File: config.mk
export PLATFORM = ihp-sg13g2
export DESIGN_NAME = nco_phase_gen
export DESIGN_NICKNAME = d
export VERILOG_FILES = /design/src/rtl/nco_pkg.sv /design/src/rtl/phase_wrap.sv /design/src/rtl/nco_phase_gen.sv
export SDC_FILE = /design/constraint.sdc
export NUM_CORES = 1
export LEC_CHECK = 0
export CAP_MARGIN = 10
export CORE_ASPECT_RATIO = 0.75
export CORE_UTILIZATION = 60
export DETAILED_ROUTE_END_ITERATION = 10
export DONT_BUFFER_PORTS = 1
export HOLD_SLACK_MARGIN = 0.08
export PLACE_DENSITY = 0.76
export SYNTH_ARGS = -nofsm -noshare
export SYNTH_HDL_FRONTEND = slang
export SYNTH_SLANG_ARGS = --single-unit
File: constraint.sdc
create_clock -name clk -period 3.26 [get_ports clk]
set_clock_uncertainty 0.2 [all_clocks]
set_input_delay 0.163 -clock clk [delete_from_list [all_inputs] [get_ports clk]]
set_output_delay 0.163 -clock clk [all_outputs]
set_load 0.01 [all_outputs]
File: src/rtl/nco_pkg.sv
// nco_pkg: phase constants and saturation bounds for the 1.2.13 radian phase format
package nco_pkg;
  localparam int PHASE_W = 16;
  localparam int PI_POS = 25736;
  localparam int PI_NEG = -25736;
  localparam int TWO_PI = 51472;
  localparam int SAT_MAX = PI_POS - 1;
  localparam int SAT_MIN = PI_NEG;
endpackage

File: src/rtl/phase_wrap.sv
// phase_wrap: modular adder folding a+b back into [-pi, pi) with the remainder kept
module phase_wrap import nco_pkg::*; #(
  parameter int PW = PHASE_W
) (
  input  logic [PW-1:0] a,
  input  logic [PW-1:0] b,
  output logic [PW-1:0] y
);
  localparam logic signed [PW:0] P_POS = (PW+1)'(PI_POS);
  localparam logic signed [PW:0] P_NEG = (PW+1)'(PI_NEG);
  localparam logic signed [PW:0] P_TWO = (PW+1)'(TWO_PI);
  logic signed [PW:0] s, r;
  always_comb begin
    s = $signed({a[PW-1], a}) + $signed({b[PW-1], b});
    r = (s >= P_POS) ? s - P_TWO : (s < P_NEG) ? s + P_TWO : s;
    y = r[PW-1:0];
  end
endmodule

File: src/rtl/nco_phase_gen.sv
// nco_phase_gen: round-robin multi-channel phase accumulator with AXI-Stream style output
// Optional per-channel phase offset enabled by defining NCO_PHASE_OFFSET_EN.
module nco_phase_gen import nco_pkg::*; #(
  parameter int NCH = 4,
  parameter int PW = PHASE_W,
  parameter int DEFAULT_INC = 256,
  parameter int CW = (NCH > 1) ? $clog2(NCH) : 1
) (
  input  logic          clk,
  input  logic          rst,
  input  logic          en,
  input  logic          cfg_we,
  input  logic [CW-1:0] cfg_ch,
  input  logic [PW-1:0] cfg_inc,
`ifdef NCO_PHASE_OFFSET_EN
  input  logic [PW-1:0] cfg_off,
`endif
  output logic          m_tvalid,
  input  logic          m_tready,
  output logic [PW-1:0] m_tdata,
  output logic [CW-1:0] m_tuser
);
  localparam logic [PW-1:0] SAT_HI = PW'(SAT_MAX);
  localparam logic [PW-1:0] SAT_LO = PW'(SAT_MIN);
  localparam logic [PW-1:0] INC_RST = PW'(DEFAULT_INC > SAT_MAX ? SAT_MAX : DEFAULT_INC < SAT_MIN ? SAT_MIN : DEFAULT_INC);
  function automatic logic [PW-1:0] sat(input logic [PW-1:0] v);
    return ($signed(v) > $signed(SAT_HI)) ? SAT_HI : ($signed(v) < $signed(SAT_LO)) ? SAT_LO : v;
  endfunction
  logic [PW-1:0] acc [NCH];
  logic [PW-1:0] inc [NCH];
  logic [CW-1:0] ptr;
  logic [PW-1:0] acc_nxt, word;
  logic issue, ch_ok;
  assign issue = en && (!m_tvalid || m_tready);
  assign ch_ok = {1'b0, cfg_ch} < (CW+1)'(NCH);
  phase_wrap #(.PW(PW)) u_acc (.a(acc[ptr]), .b(inc[ptr]), .y(acc_nxt));
`ifdef NCO_PHASE_OFFSET_EN
  logic [PW-1:0] off [NCH];
  phase_wrap #(.PW(PW)) u_off (.a(acc[ptr]), .b(off[ptr]), .y(word));
  always_ff @(posedge clk) begin
    if (rst) begin
      for (int i = 0; i < NCH; i++) off[i] <= '0;
    end else if (cfg_we && ch_ok) begin
      off[cfg_ch] <= sat(cfg_off);
    end
  end
`else
  assign word = acc[ptr];
`endif
  // inc is read for the issue before a same-cycle write lands, so the new step applies next time
  always_ff @(posedge clk) begin
    if (rst) begin
      for (int i = 0; i < NCH; i++) begin
        acc[i] <= '0;
        inc[i] <= INC_RST;
      end
      ptr <= '0;
      m_tvalid <= 1'b0;
      m_tdata <= '0;
      m_tuser <= '0;
    end else begin
      if (issue) begin
        acc[ptr] <= acc_nxt;
        m_tdata <= word;
        m_tuser <= ptr;
        m_tvalid <= 1'b1;
        ptr <= (ptr == CW'(NCH-1)) ? '0 : ptr + 1'b1;
      end else if (m_tready) begin
        m_tvalid <= 1'b0;
      end
      if (cfg_we && ch_ok) inc[cfg_ch] <= sat(cfg_inc);
    end
  end
endmodule
==> impl_metrics.yaml, run 1 <==
status:
  status: "complete, but fails checks"
  failed_checks: "fanout limit"
finish:
  final_nets: 1285
  n_antenna_cell: 0
  syn_to_final_growth_pct: 24.77
  drive_gt1_share_pct: 6.541
timing:
  setup_viol: 0
  finalHoldViolCount: 0
  max_slew.worst_pin.slew_ns: 0.4519
  period_needed_ns: 3.203
  finalCritPeriodShare_pct: 98.27
  report.final.slew_viol_count: 0
  slew_headroom_pct: 81.98
  setup_slack_ns: 0.05652
  timing.hold.ws_ns: 0.08461
  fmax_mhz: 312.2
  fin_setup_tns_ns: 0
  drv_fanout: 1
clock_network:
  clock-root-buffer: "buf_8"
  cts_buffers: 49
  cts_tree: "done"
  clk_pin_slew_worst_paths_ns: 0.03
  clock_path_buffers: 3
  cts_sinks: 151
  clk_latency_ns: 0.38
  htreeDepth: 5
worst_setup_path:
  critical_path_arrival_ns: 3.25
  cp-end-kind: "register"
  crit_type: "register to register"
  crit_fanout: 8
  cp.required_ns: 3.31
  cp-start-kind: "register"
pwr:
  vdd.ir_drop.worst_mv: 5.866
  cellPowerDensity_mw_per_mm2: 269.5
  p_leak_nw: 532.0
floorplan:
  die_area_sq_mm: 0.03973
  nWellTaps: 0
  start_util_pct: 61.02
  io_pins: 42
  die_x_um: 224.4
  num_rows: 37
  core_area_sq_mm: 0.02645
  fp.dieH_um: 177.0
placed_design:
  portBuffers: 0
  dp_hpwl_um: 23620
  pre_cts_ws_ns: 0.02633
  place_congestion: 0.4742
yosys:
  synth.top_cell.area_share_pct: 45.83
  synth-seq-cells: 151
  yosys_warnings: 1
  synth_commonest_cells: "dfrbpq_1, o21ai_1, nand2_1"
  yosysUniqueCellTypes: 34
  yosysTopAreaCell: "dfrbpq_1"
  synthesis.area_sq_mm: 0.01614
  yosysSeqAreaShare_pct: 45.83
  synth_area_leaders: "dfrbpq_1, o21ai_1, mux4_1"
  yosysMostFrequentCell: "dfrbpq_1"
  synth-main-ff-cell: "dfrbpq_1"
  synthCells: 942
  synth.avg_cell_area_sq_um: 17.13
detailed_routing:
  vias_per_cell: 6.465
  vias: 8204
  drtPass1Iterations: 5
  drt_iter0_drc: 544
  ant_nets: 0
  drcViolationCount: 0
  post_drt_wl_per_cell_um: 28.31
  wl_um: 35920
global_route:
  grt_pass1_vias: 8013
  grtUsageTotal_pct: 11.49
  grt_max_degree: 99
  antenna_found_initial: 0
  overflow: 0
  grt_pass1_wl_um: 53450
hold_path:
  hold_path_startpoint: "inc[3][3]$_DFFE_PP_"
  hold_path.class: "register to register"
job:
  cap_violations: 0
power breakdown:
part	switching, mW	internal, mW
clock network	0.673	1.46
logic	0.352	0.303
registers	0.0342	2.60
logic make-up after synthesis:
kind of cell	after synthesis	synth area share, %
simple gates	363	21.29
other cells	1	0.04497
flops	151	45.83
buf+inv	92	4.991
xor+xnor	41	3.687
mux	48	9.353
compound gates	246	14.80
placed cells by master, fill, tap and decap left out, types with 4 or more instances in the layout:
cell type	count
a21o_1	15
a21oi_1	52
a221oi_1	11
a22oi_1	19
and2_1	15
and3_1	4
and4_1	4
buf_1	117
buf_16	16
buf_2	17
buf_8	36
dfrbpq_1	151
dlygate4sd3_1	57
inv_1	23
mux2_1	16
mux4_1	32
nand2_1	100
nand2b_1	21
nand3_1	19
nand3b_1	78
nand4_1	8
nor2_1	36
nor2_2	5
nor2b_1	22
nor3_1	16
nor4_1	7
o21ai_1	147
or2_1	16
or3_1	4
or4_1	4
tiehi	151
xnor2_1	27
xor2_1	14
repair_timing:
action | CTS | global route
hold endpoints to repair | 148 | 0
pin swaps | 1 | 11
hold buffers | 57 | 0
setup endpoints to repair | 6 | 48
resized for setup | 0 | 11
setup buffers | 1 | 31
path summary, 6_finish.rpt:
check,to,slack [ns],cells past startpoint
min,inc[3][3]$_DFFE_PP_,0.08,2
max,acc[3][6]$_DFFE_PP_,0.06,21
max reg2reg,acc[3][6]$_DFFE_PP_,0.06,21
min reg2reg,inc[3][3]$_DFFE_PP_,0.08,2
sequential cells by signal (all words and copies together) (netlist names), named ones only:
register,cells
acc,64
inc,64
m_tdata,16
m_tuser,2
ptr,2
m_tvalid,1
area by class of cell:
class	count	area, sq um
clock inverters	9	48.99
repair buffers	197	2048
tie cells	151	1096
flip-flops and latches	151	7397
inverters	14	76.20
multi-input cells	698	7969
clock buffers	49	1504
fillers	1093	6310
critical path, cell delays in order (launching register included):
cell and delay (ns):
dfrbpq_1 0.23, buf_8 0.13, buf_1 0.13, mux4_1 0.31
buf_1 0.12, and3_1 0.11, a221oi_1 0.12, o21ai_1 0.18
buf_1 0.12, a21oi_1 0.09, a221oi_1 0.09, buf_2 0.13
nor3_1 0.12, a21oi_1 0.07, a221oi_1 0.14, buf_2 0.15
nor2_2 0.09, buf_1 0.08, o21ai_1 0.11, xor2_1 0.14
buf_2 0.14, o21ai_1 0.08
metrics by stage:
step	instance area [sq um]	instances	util [%]	power, mW
6_report	20140	1269	76.14	5.428
5_1_grt	20140	1269	76.14	5.573
4_1_cts	19700	1219	74.50	5.379
3_5_place_dp	17210	1103	65.07	3.203
3_3_place_gp	17210	1103	65.07	3.196
2_1_floorplan	17230	1092	-	3.097
metal layers:
metal | global-route usage (%) | routed length, um
Metal5 | 0 | 18
Metal4 | 0.04520 | 1756
Metal3 | 19.93 | 17010
Metal2 | 26.73 | 17140
No activity file was read; power rests on OpenSTA's default activity.
==> inputs of run 2 (changes only) <==
==> constraint.sdc (replaced) <==
create_clock -name clk -period 3.8 [get_ports clk]
set_clock_uncertainty 0.2 [all_clocks]
set_input_delay 0.19 -clock clk [delete_from_list [all_inputs] [get_ports clk]]
set_output_delay 0.19 -clock clk [all_outputs]
set_load 0.01 [all_outputs]
==> impl_metrics.yaml, run 2 (same netlist as run 1, synthesis figures left out) <==
timing:
  setup_viol: 0
  fin_setup_tns_ns: 0
  period_needed_ns: 3.525
  drv_fanout: 1
  finalCritPeriodShare_pct: 92.75
  max_slew.worst_pin.slew_ns: 0.4495
  rsz0062_at_grt: "no"
  fmax_mhz: 283.7
  timing.hold.ws_ns: 0.08480
  finalHoldViolCount: 0
  report.final.slew_viol_count: 0
  slew_headroom_pct: 82.07
status:
  failed_checks: "fanout limit"
  status: "complete, but fails checks"
placed_design:
  portBuffers: 0
  dp_hpwl_um: 23180
  place_congestion: 0.4859
detailed_routing:
  ant_nets: 0
  drcViolationCount: 0
  vias_per_cell: 6.405
  dr_wl_metal3_um: 15890
  post_drt_wl_per_cell_um: 27.63
  drtPass1Iterations: 4
  drt_iter0_drc: 424
  vias: 7584
  wl_um: 32710
  metal4_length_um: 1382
  maxUsedRoutingLayer: "Metal5"
  wl_metal2_um: 15260
clock_network:
  clk_latency_ns: 0.37
  cts_tree: "done"
  clock-root-buffer: "buf_8"
  htreeDepth: 5
  cts_buffers: 49
  clock_path_buffers: 3
  cts_sinks: 151
  clk_pin_slew_worst_paths_ns: 0.03
hold_path:
  hold_path.class: "register to register"
worst_setup_path:
  crit_type: "register to register"
  crit_fanout: 8
  critical_path_arrival_ns: 3.57
  cp-start-kind: "register"
  cp-end-kind: "register"
  cp.required_ns: 3.84
floorplan:
  die_x_um: 224.4
  start_util_pct: 61.02
  fp.dieH_um: 177.0
  die_area_sq_mm: 0.03973
  num_rows: 37
  io_pins: 42
  core_area_sq_mm: 0.02645
  nWellTaps: 0
global_route:
  grt_pass1_wl_um: 50850
  overflow: 0
  grt_pass1_vias: 7648
  grtUsageTotal_pct: 10.96
  grt_max_degree: 118
  antenna_found_initial: 0
pwr:
  p_leak_nw: 580.8
  vdd.ir_drop.worst_mv: 4.678
  cellPowerDensity_mw_per_mm2: 238.6
finish:
  final_cell_mix: "dfrbpq_1, tiehi, o21ai_1, nand2_1"
  drive_gt1_share_pct: 4.983
  n_antenna_cell: 0
  syn_to_final_growth_pct: 18.78
  reg.largest.list: "acc: 64 flops, inc: 64 flops, m_tdata: 16 flops"
  final_nets: 1200
  fin_util_pct: 72.49
job:
  cap_violations: 0
[run 2: changes by cell type in the layout (fill, tap and decap cells not counted), moves of 2 or more]
| cell | previous run | this run |
|---|---|---|
| buf_2 | 17 | 2 |
| buf_4 | 3 | 1 |
| buf_1 | 117 | 78 |
| nor4_2 | 2 | 0 |
| nor4_1 | 7 | 9 |
| dlygate4sd3_1 | 57 | 29 |
[run 2: worst max-delay path, cell delays in order (launching register included)]
cell and delay [ns]:
dfrbpq_1 0.24, buf_4 0.20, buf_2 0.24, mux4_1 0.40, xnor2_1 0.22, nand2b_1 0.17, nor4_1 0.31, o21ai_1 0.16
nand2_1 0.17, nor2_1 0.07, a221oi_1 0.31, buf_1 0.18, or3_1 0.10, o21ai_1 0.06, xnor2_1 0.25, o21ai_1 0.12
[run 2: area by class of cell]
cell class / instances / area, sq um
Timing Repair Buffer: 112 / 1119
Sequential cell: 151 / 7397
Inverter: 14 / 76.20
Tie cell: 151 / 1096
Clock buffer: 49 / 1504
Fill cell: 1147 / 7278
Clock inverter: 9 / 48.99
Multi-Input combinational cell: 698 / 7931
[run 2: where the power goes]
| group | internal, mW | switching [mW] |
|---|---|---|
| logic | 0.225 | 0.285 |
| clock network | 1.25 | 0.550 |
| registers | 2.23 | 0.0269 |
| total | 3.71 | 0.862 |
[run 2: path summary, 6_finish.rpt]
| check | startpoint | to | slack, ns | cells past startpoint |
|---|---|---|---|---|
| worst max register to register | register | acc[0][14]$_SDFFCE_PN0P_ | 0.28 | 15 |
| worst max-delay path | register | acc[0][14]$_SDFFCE_PN0P_ | 0.28 | 15 |
| worst min-delay path | acc[3][14]$_DFFE_PP_ | acc[3][14]$_DFFE_PP_ | 0.08 | 2 |
| worst min register to register | acc[3][14]$_DFFE_PP_ | acc[3][14]$_DFFE_PP_ | 0.08 | 2 |
[run 2: what timing repair did]
item                       CTS  global route
hold buffers                29             0
hold endpoints to repair   136             0
setup endpoints to repair    0            19
setup buffers                0             1
resized for setup            0             0
[run 2: per-layer routing]
| metal | global-route usage [%] | vias up |
|---|---|---|
| Metal2 | 25.18 | 3492 |
| Metal3 | 18.86 | 237 |
| Metal1 | - | 3845 |
| Metal4 | 0.3051 | 10 |
| Metal5 | 0.1908 | - |
[run 2: metrics by stage]
stage	power, mW	setup WS (ns)	cell area [sq um]	std cells
after floorplan	2.657	0.8118	17230	1092
after global placement	2.732	0.3185	17000	1077
after detailed placement	2.738	0.2625	17000	1077
after CTS	4.582	0.2432	19030	1164
after global routing	4.712	0.02711	19170	1184
final	4.575	0.2755	19170	1184
==> inputs of run 3 (changes only) <==
--- a/config.mk
+++ b/config.mk
@@ -5,6 +5,7 @@
 export SDC_FILE = /design/constraint.sdc
 export NUM_CORES = 1
 export LEC_CHECK = 0
+export ABC_AREA = 1
 export CAP_MARGIN = 10
 export CORE_ASPECT_RATIO = 0.75
 export CORE_UTILIZATION = 60
==> impl_metrics.yaml, run 3 <==
yosys:
  synth-main-ff-cell: "dfrbpq_1"
  synthesis.area_sq_mm: 0.01516
  yosys_warnings: 1
  synth.top_cell.area_share_pct: 48.80
  synth_commonest_cells: "nand2_1, dfrbpq_1, o21ai_1"
  yosysTopAreaCell: "dfrbpq_1"
  synth-seq-cells: 151
  synthCells: 1079
  yosysSeqAreaShare_pct: 48.80
  synth.avg_cell_area_sq_um: 14.05
  yosysUniqueCellTypes: 32
  synth_area_leaders: "dfrbpq_1, nand2_1, o21ai_1"
  yosysMostFrequentCell: "nand2_1"
pwr:
  pwr-share-clk_pct: 39.7
  vdd.ir_drop.worst_mv: 17.01
  p_sw_mw: 0.9207
  comb_power_share_pct: 10.6
  p_leak_nw: 523.4
  seq_power_share_pct: 49.7
  cellPowerDensity_mw_per_mm2: 249.4
  p_sw_share_pct: 20.19
  p_int_mw: 3.640
floorplan:
  start_util_pct: 60.91
  num_rows: 36
  die_x_um: 218.5
  nWellTaps: 0
  io_pins: 42
  fp.dieH_um: 172.7
  die_area_sq_mm: 0.03773
  core_area_sq_mm: 0.02489
worst_setup_path:
  cp.required_ns: 3.83
  slowest_stage: "o21ai_1"
  max_stage_delay_ns: 0.29
  crit_fanout: 8
  critical_path_arrival_ns: 3.56
  crit_path_frequent_cell: "nand2_2"
  cp-start-kind: "register"
  crit_type: "register to register"
  cp-end-kind: "register"
clock_network:
  cts_hold_buffers: 32
  htreeDepth: 5
  clk_pin_slew_worst_paths_ns: 0.03
  cts_tree: "done"
  cts-resized-gates: 0
  clock_path_buffers: 3
  clk_latency_ns: 0.37
  clock-root-buffer: "buf_8"
  cts_buffers: 49
  cts_setup_buffers: 0
  cts_sinks: 151
detailed_routing:
  drtPass1Iterations: 5
  wl_um: 30290
  vias: 7546
  drt_iter0_drc: 434
  post_drt_wl_per_cell_um: 22.67
  ant_nets: 0
  vias_per_cell: 5.648
  drcViolationCount: 0
finish:
  multi_input_area_sq_mm: 0.006692
  ff_latch_area_sq_mm: 0.007397
  reg.largest.list: "acc: 64 flops, inc: 64 flops, m_tdata: 16 flops"
  post_layout_nonfiller_instances: 1336
  syn_to_final_growth_pct: 20.65
  final_common_cell: "nand2_1"
  final_cell_mix: "nand2_1, dfrbpq_1, tiehi, o21ai_1, inv_1"
  fillers: 1142
  n_antenna_cell: 0
  final_nets: 1352
  drive_gt1_share_pct: 7.335
timing:
  rsz0062_at_grt: "no"
  fmax_mhz: 283.2
  period_needed_ns: 3.530
  finalHoldViolCount: 0
  report.final.slew_viol_count: 0
  drv_fanout: 1
  finalCritPeriodShare_pct: 92.91
  max_slew.worst_pin.slew_ns: 0.6131
  setup_viol: 0
  setup_slack_ns: 0.2695
  fin_setup_tns_ns: 0
  slew_headroom_pct: 75.55
global_route:
  grt_pass1_vias: 7693
  grt_max_degree: 17
  grtUsageTotal_pct: 11.04
  grt_pass1_wl_um: 48290
  overflow: 0
  antenna_found_initial: 0
hold_path:
  hold_path.class: "register to register"
  hold_path_startpoint: "inc[2][5]$_SDFFCE_PN0P_"
placed_design:
  portBuffers: 0
  pre_cts_ws_ns: 0.3630
  dp_hpwl_um: 22360
  place_congestion: 0.4822
  dp_cells: 1243
status:
  failed_checks: "fanout limit"
  status: "complete, but fails checks"
job:
  cap_violations: 0
[run 3: cell count changes in the layout (fill, tap and decap cells not counted), sizes merged, moves of 21 or more]
| cell | previous run | this run |
|---|---|---|
| nand2 | 101 | 342 |
| inv | 23 | 113 |
| nand3b | 78 | 1 |
| nand3 | 19 | 56 |
| mux4 | 32 | 0 |
| a21oi | 53 | 81 |
| nor2 | 41 | 67 |
| buf | 132 | 111 |
[run 3: cell type report]
type	count	area share, %
tie cells	151	5.992
repair buffers	94	5.327
flip-flops and latches	151	40.45
clock buffers	49	8.224
clock inverters	9	0.2679
inverters	104	3.155
multi-input cells	778	36.59
[run 3: power groups by stage]
stage	registers, mW	clock network, mW	logic (mW)
2_1_floorplan	2.28	0	0.345
4_1_cts	2.27	1.82	0.471
5_1_grt	2.27	1.90	0.536
6_report	2.27	1.81	0.483
3_5_place_dp	2.28	0	0.445
3_3_place_gp	2.28	0	0.439
[run 3: stage by stage]
step | power [mW] | util, % | hold WS [ns] | instance area, sq um
after global routing | 4.710 | 73.49 | 0.09960 | 18290
after floorplan | 2.620 | - | 0.06568 | 16250
after detailed placement | 2.730 | 65.06 | 0.05377 | 16190
after CTS | 4.558 | 73.40 | 0.08907 | 18270
after global placement | 2.722 | 65.06 | 0.05246 | 16190
final | 4.561 | 73.49 | 0.08847 | 18290
[run 3: worst max-delay path, delay by kind of cell, from the launching register on]
family	cells	cell delay (ns)
AND/OR/NAND/NOR	22	1.48
XOR/XNOR	1	0.22
buffers and inverters	2	0.41
AO/OA/AOI/OAI	5	0.87
flip-flops	1	0.21
[run 3: cell families after synthesis]
| group | after synthesis | share of synthesized area, % |
|---|---|---|
| AND/OR/NAND/NOR | 509 | 26.67 |
| AO/OA/AOI/OAI | 250 | 15.53 |
| flip-flops | 151 | 48.80 |
| buffers and inverters | 149 | 7.014 |
| XOR/XNOR | 14 | 1.341 |
| multiplexers | 5 | 0.5985 |
| other | 1 | 0.04788 |
[run 3: layer usage]
layer	vias up	routed length [um]	part of all wire (%)	GRT usage (%)
Metal5	-	96	0.32	0
Metal4	11	994	3.3	0.2550
Metal3	190	14150	47	18.67
Metal2	3379	15040	50	26.12
Metal1	3966	-	-	-
[run 3: worst paths after layout]
check / endpoint / slack (ns) / cells past startpoint
worst min register to register: inc[2][5]$_SDFFCE_PN0P_ / 0.09 / 2
worst max-delay path: acc[0][9]$_SDFFCE_PN0P_ / 0.27 / 30
worst max register to register: acc[0][9]$_SDFFCE_PN0P_ / 0.27 / 30
worst min-delay path: inc[2][5]$_SDFFCE_PN0P_ / 0.09 / 2
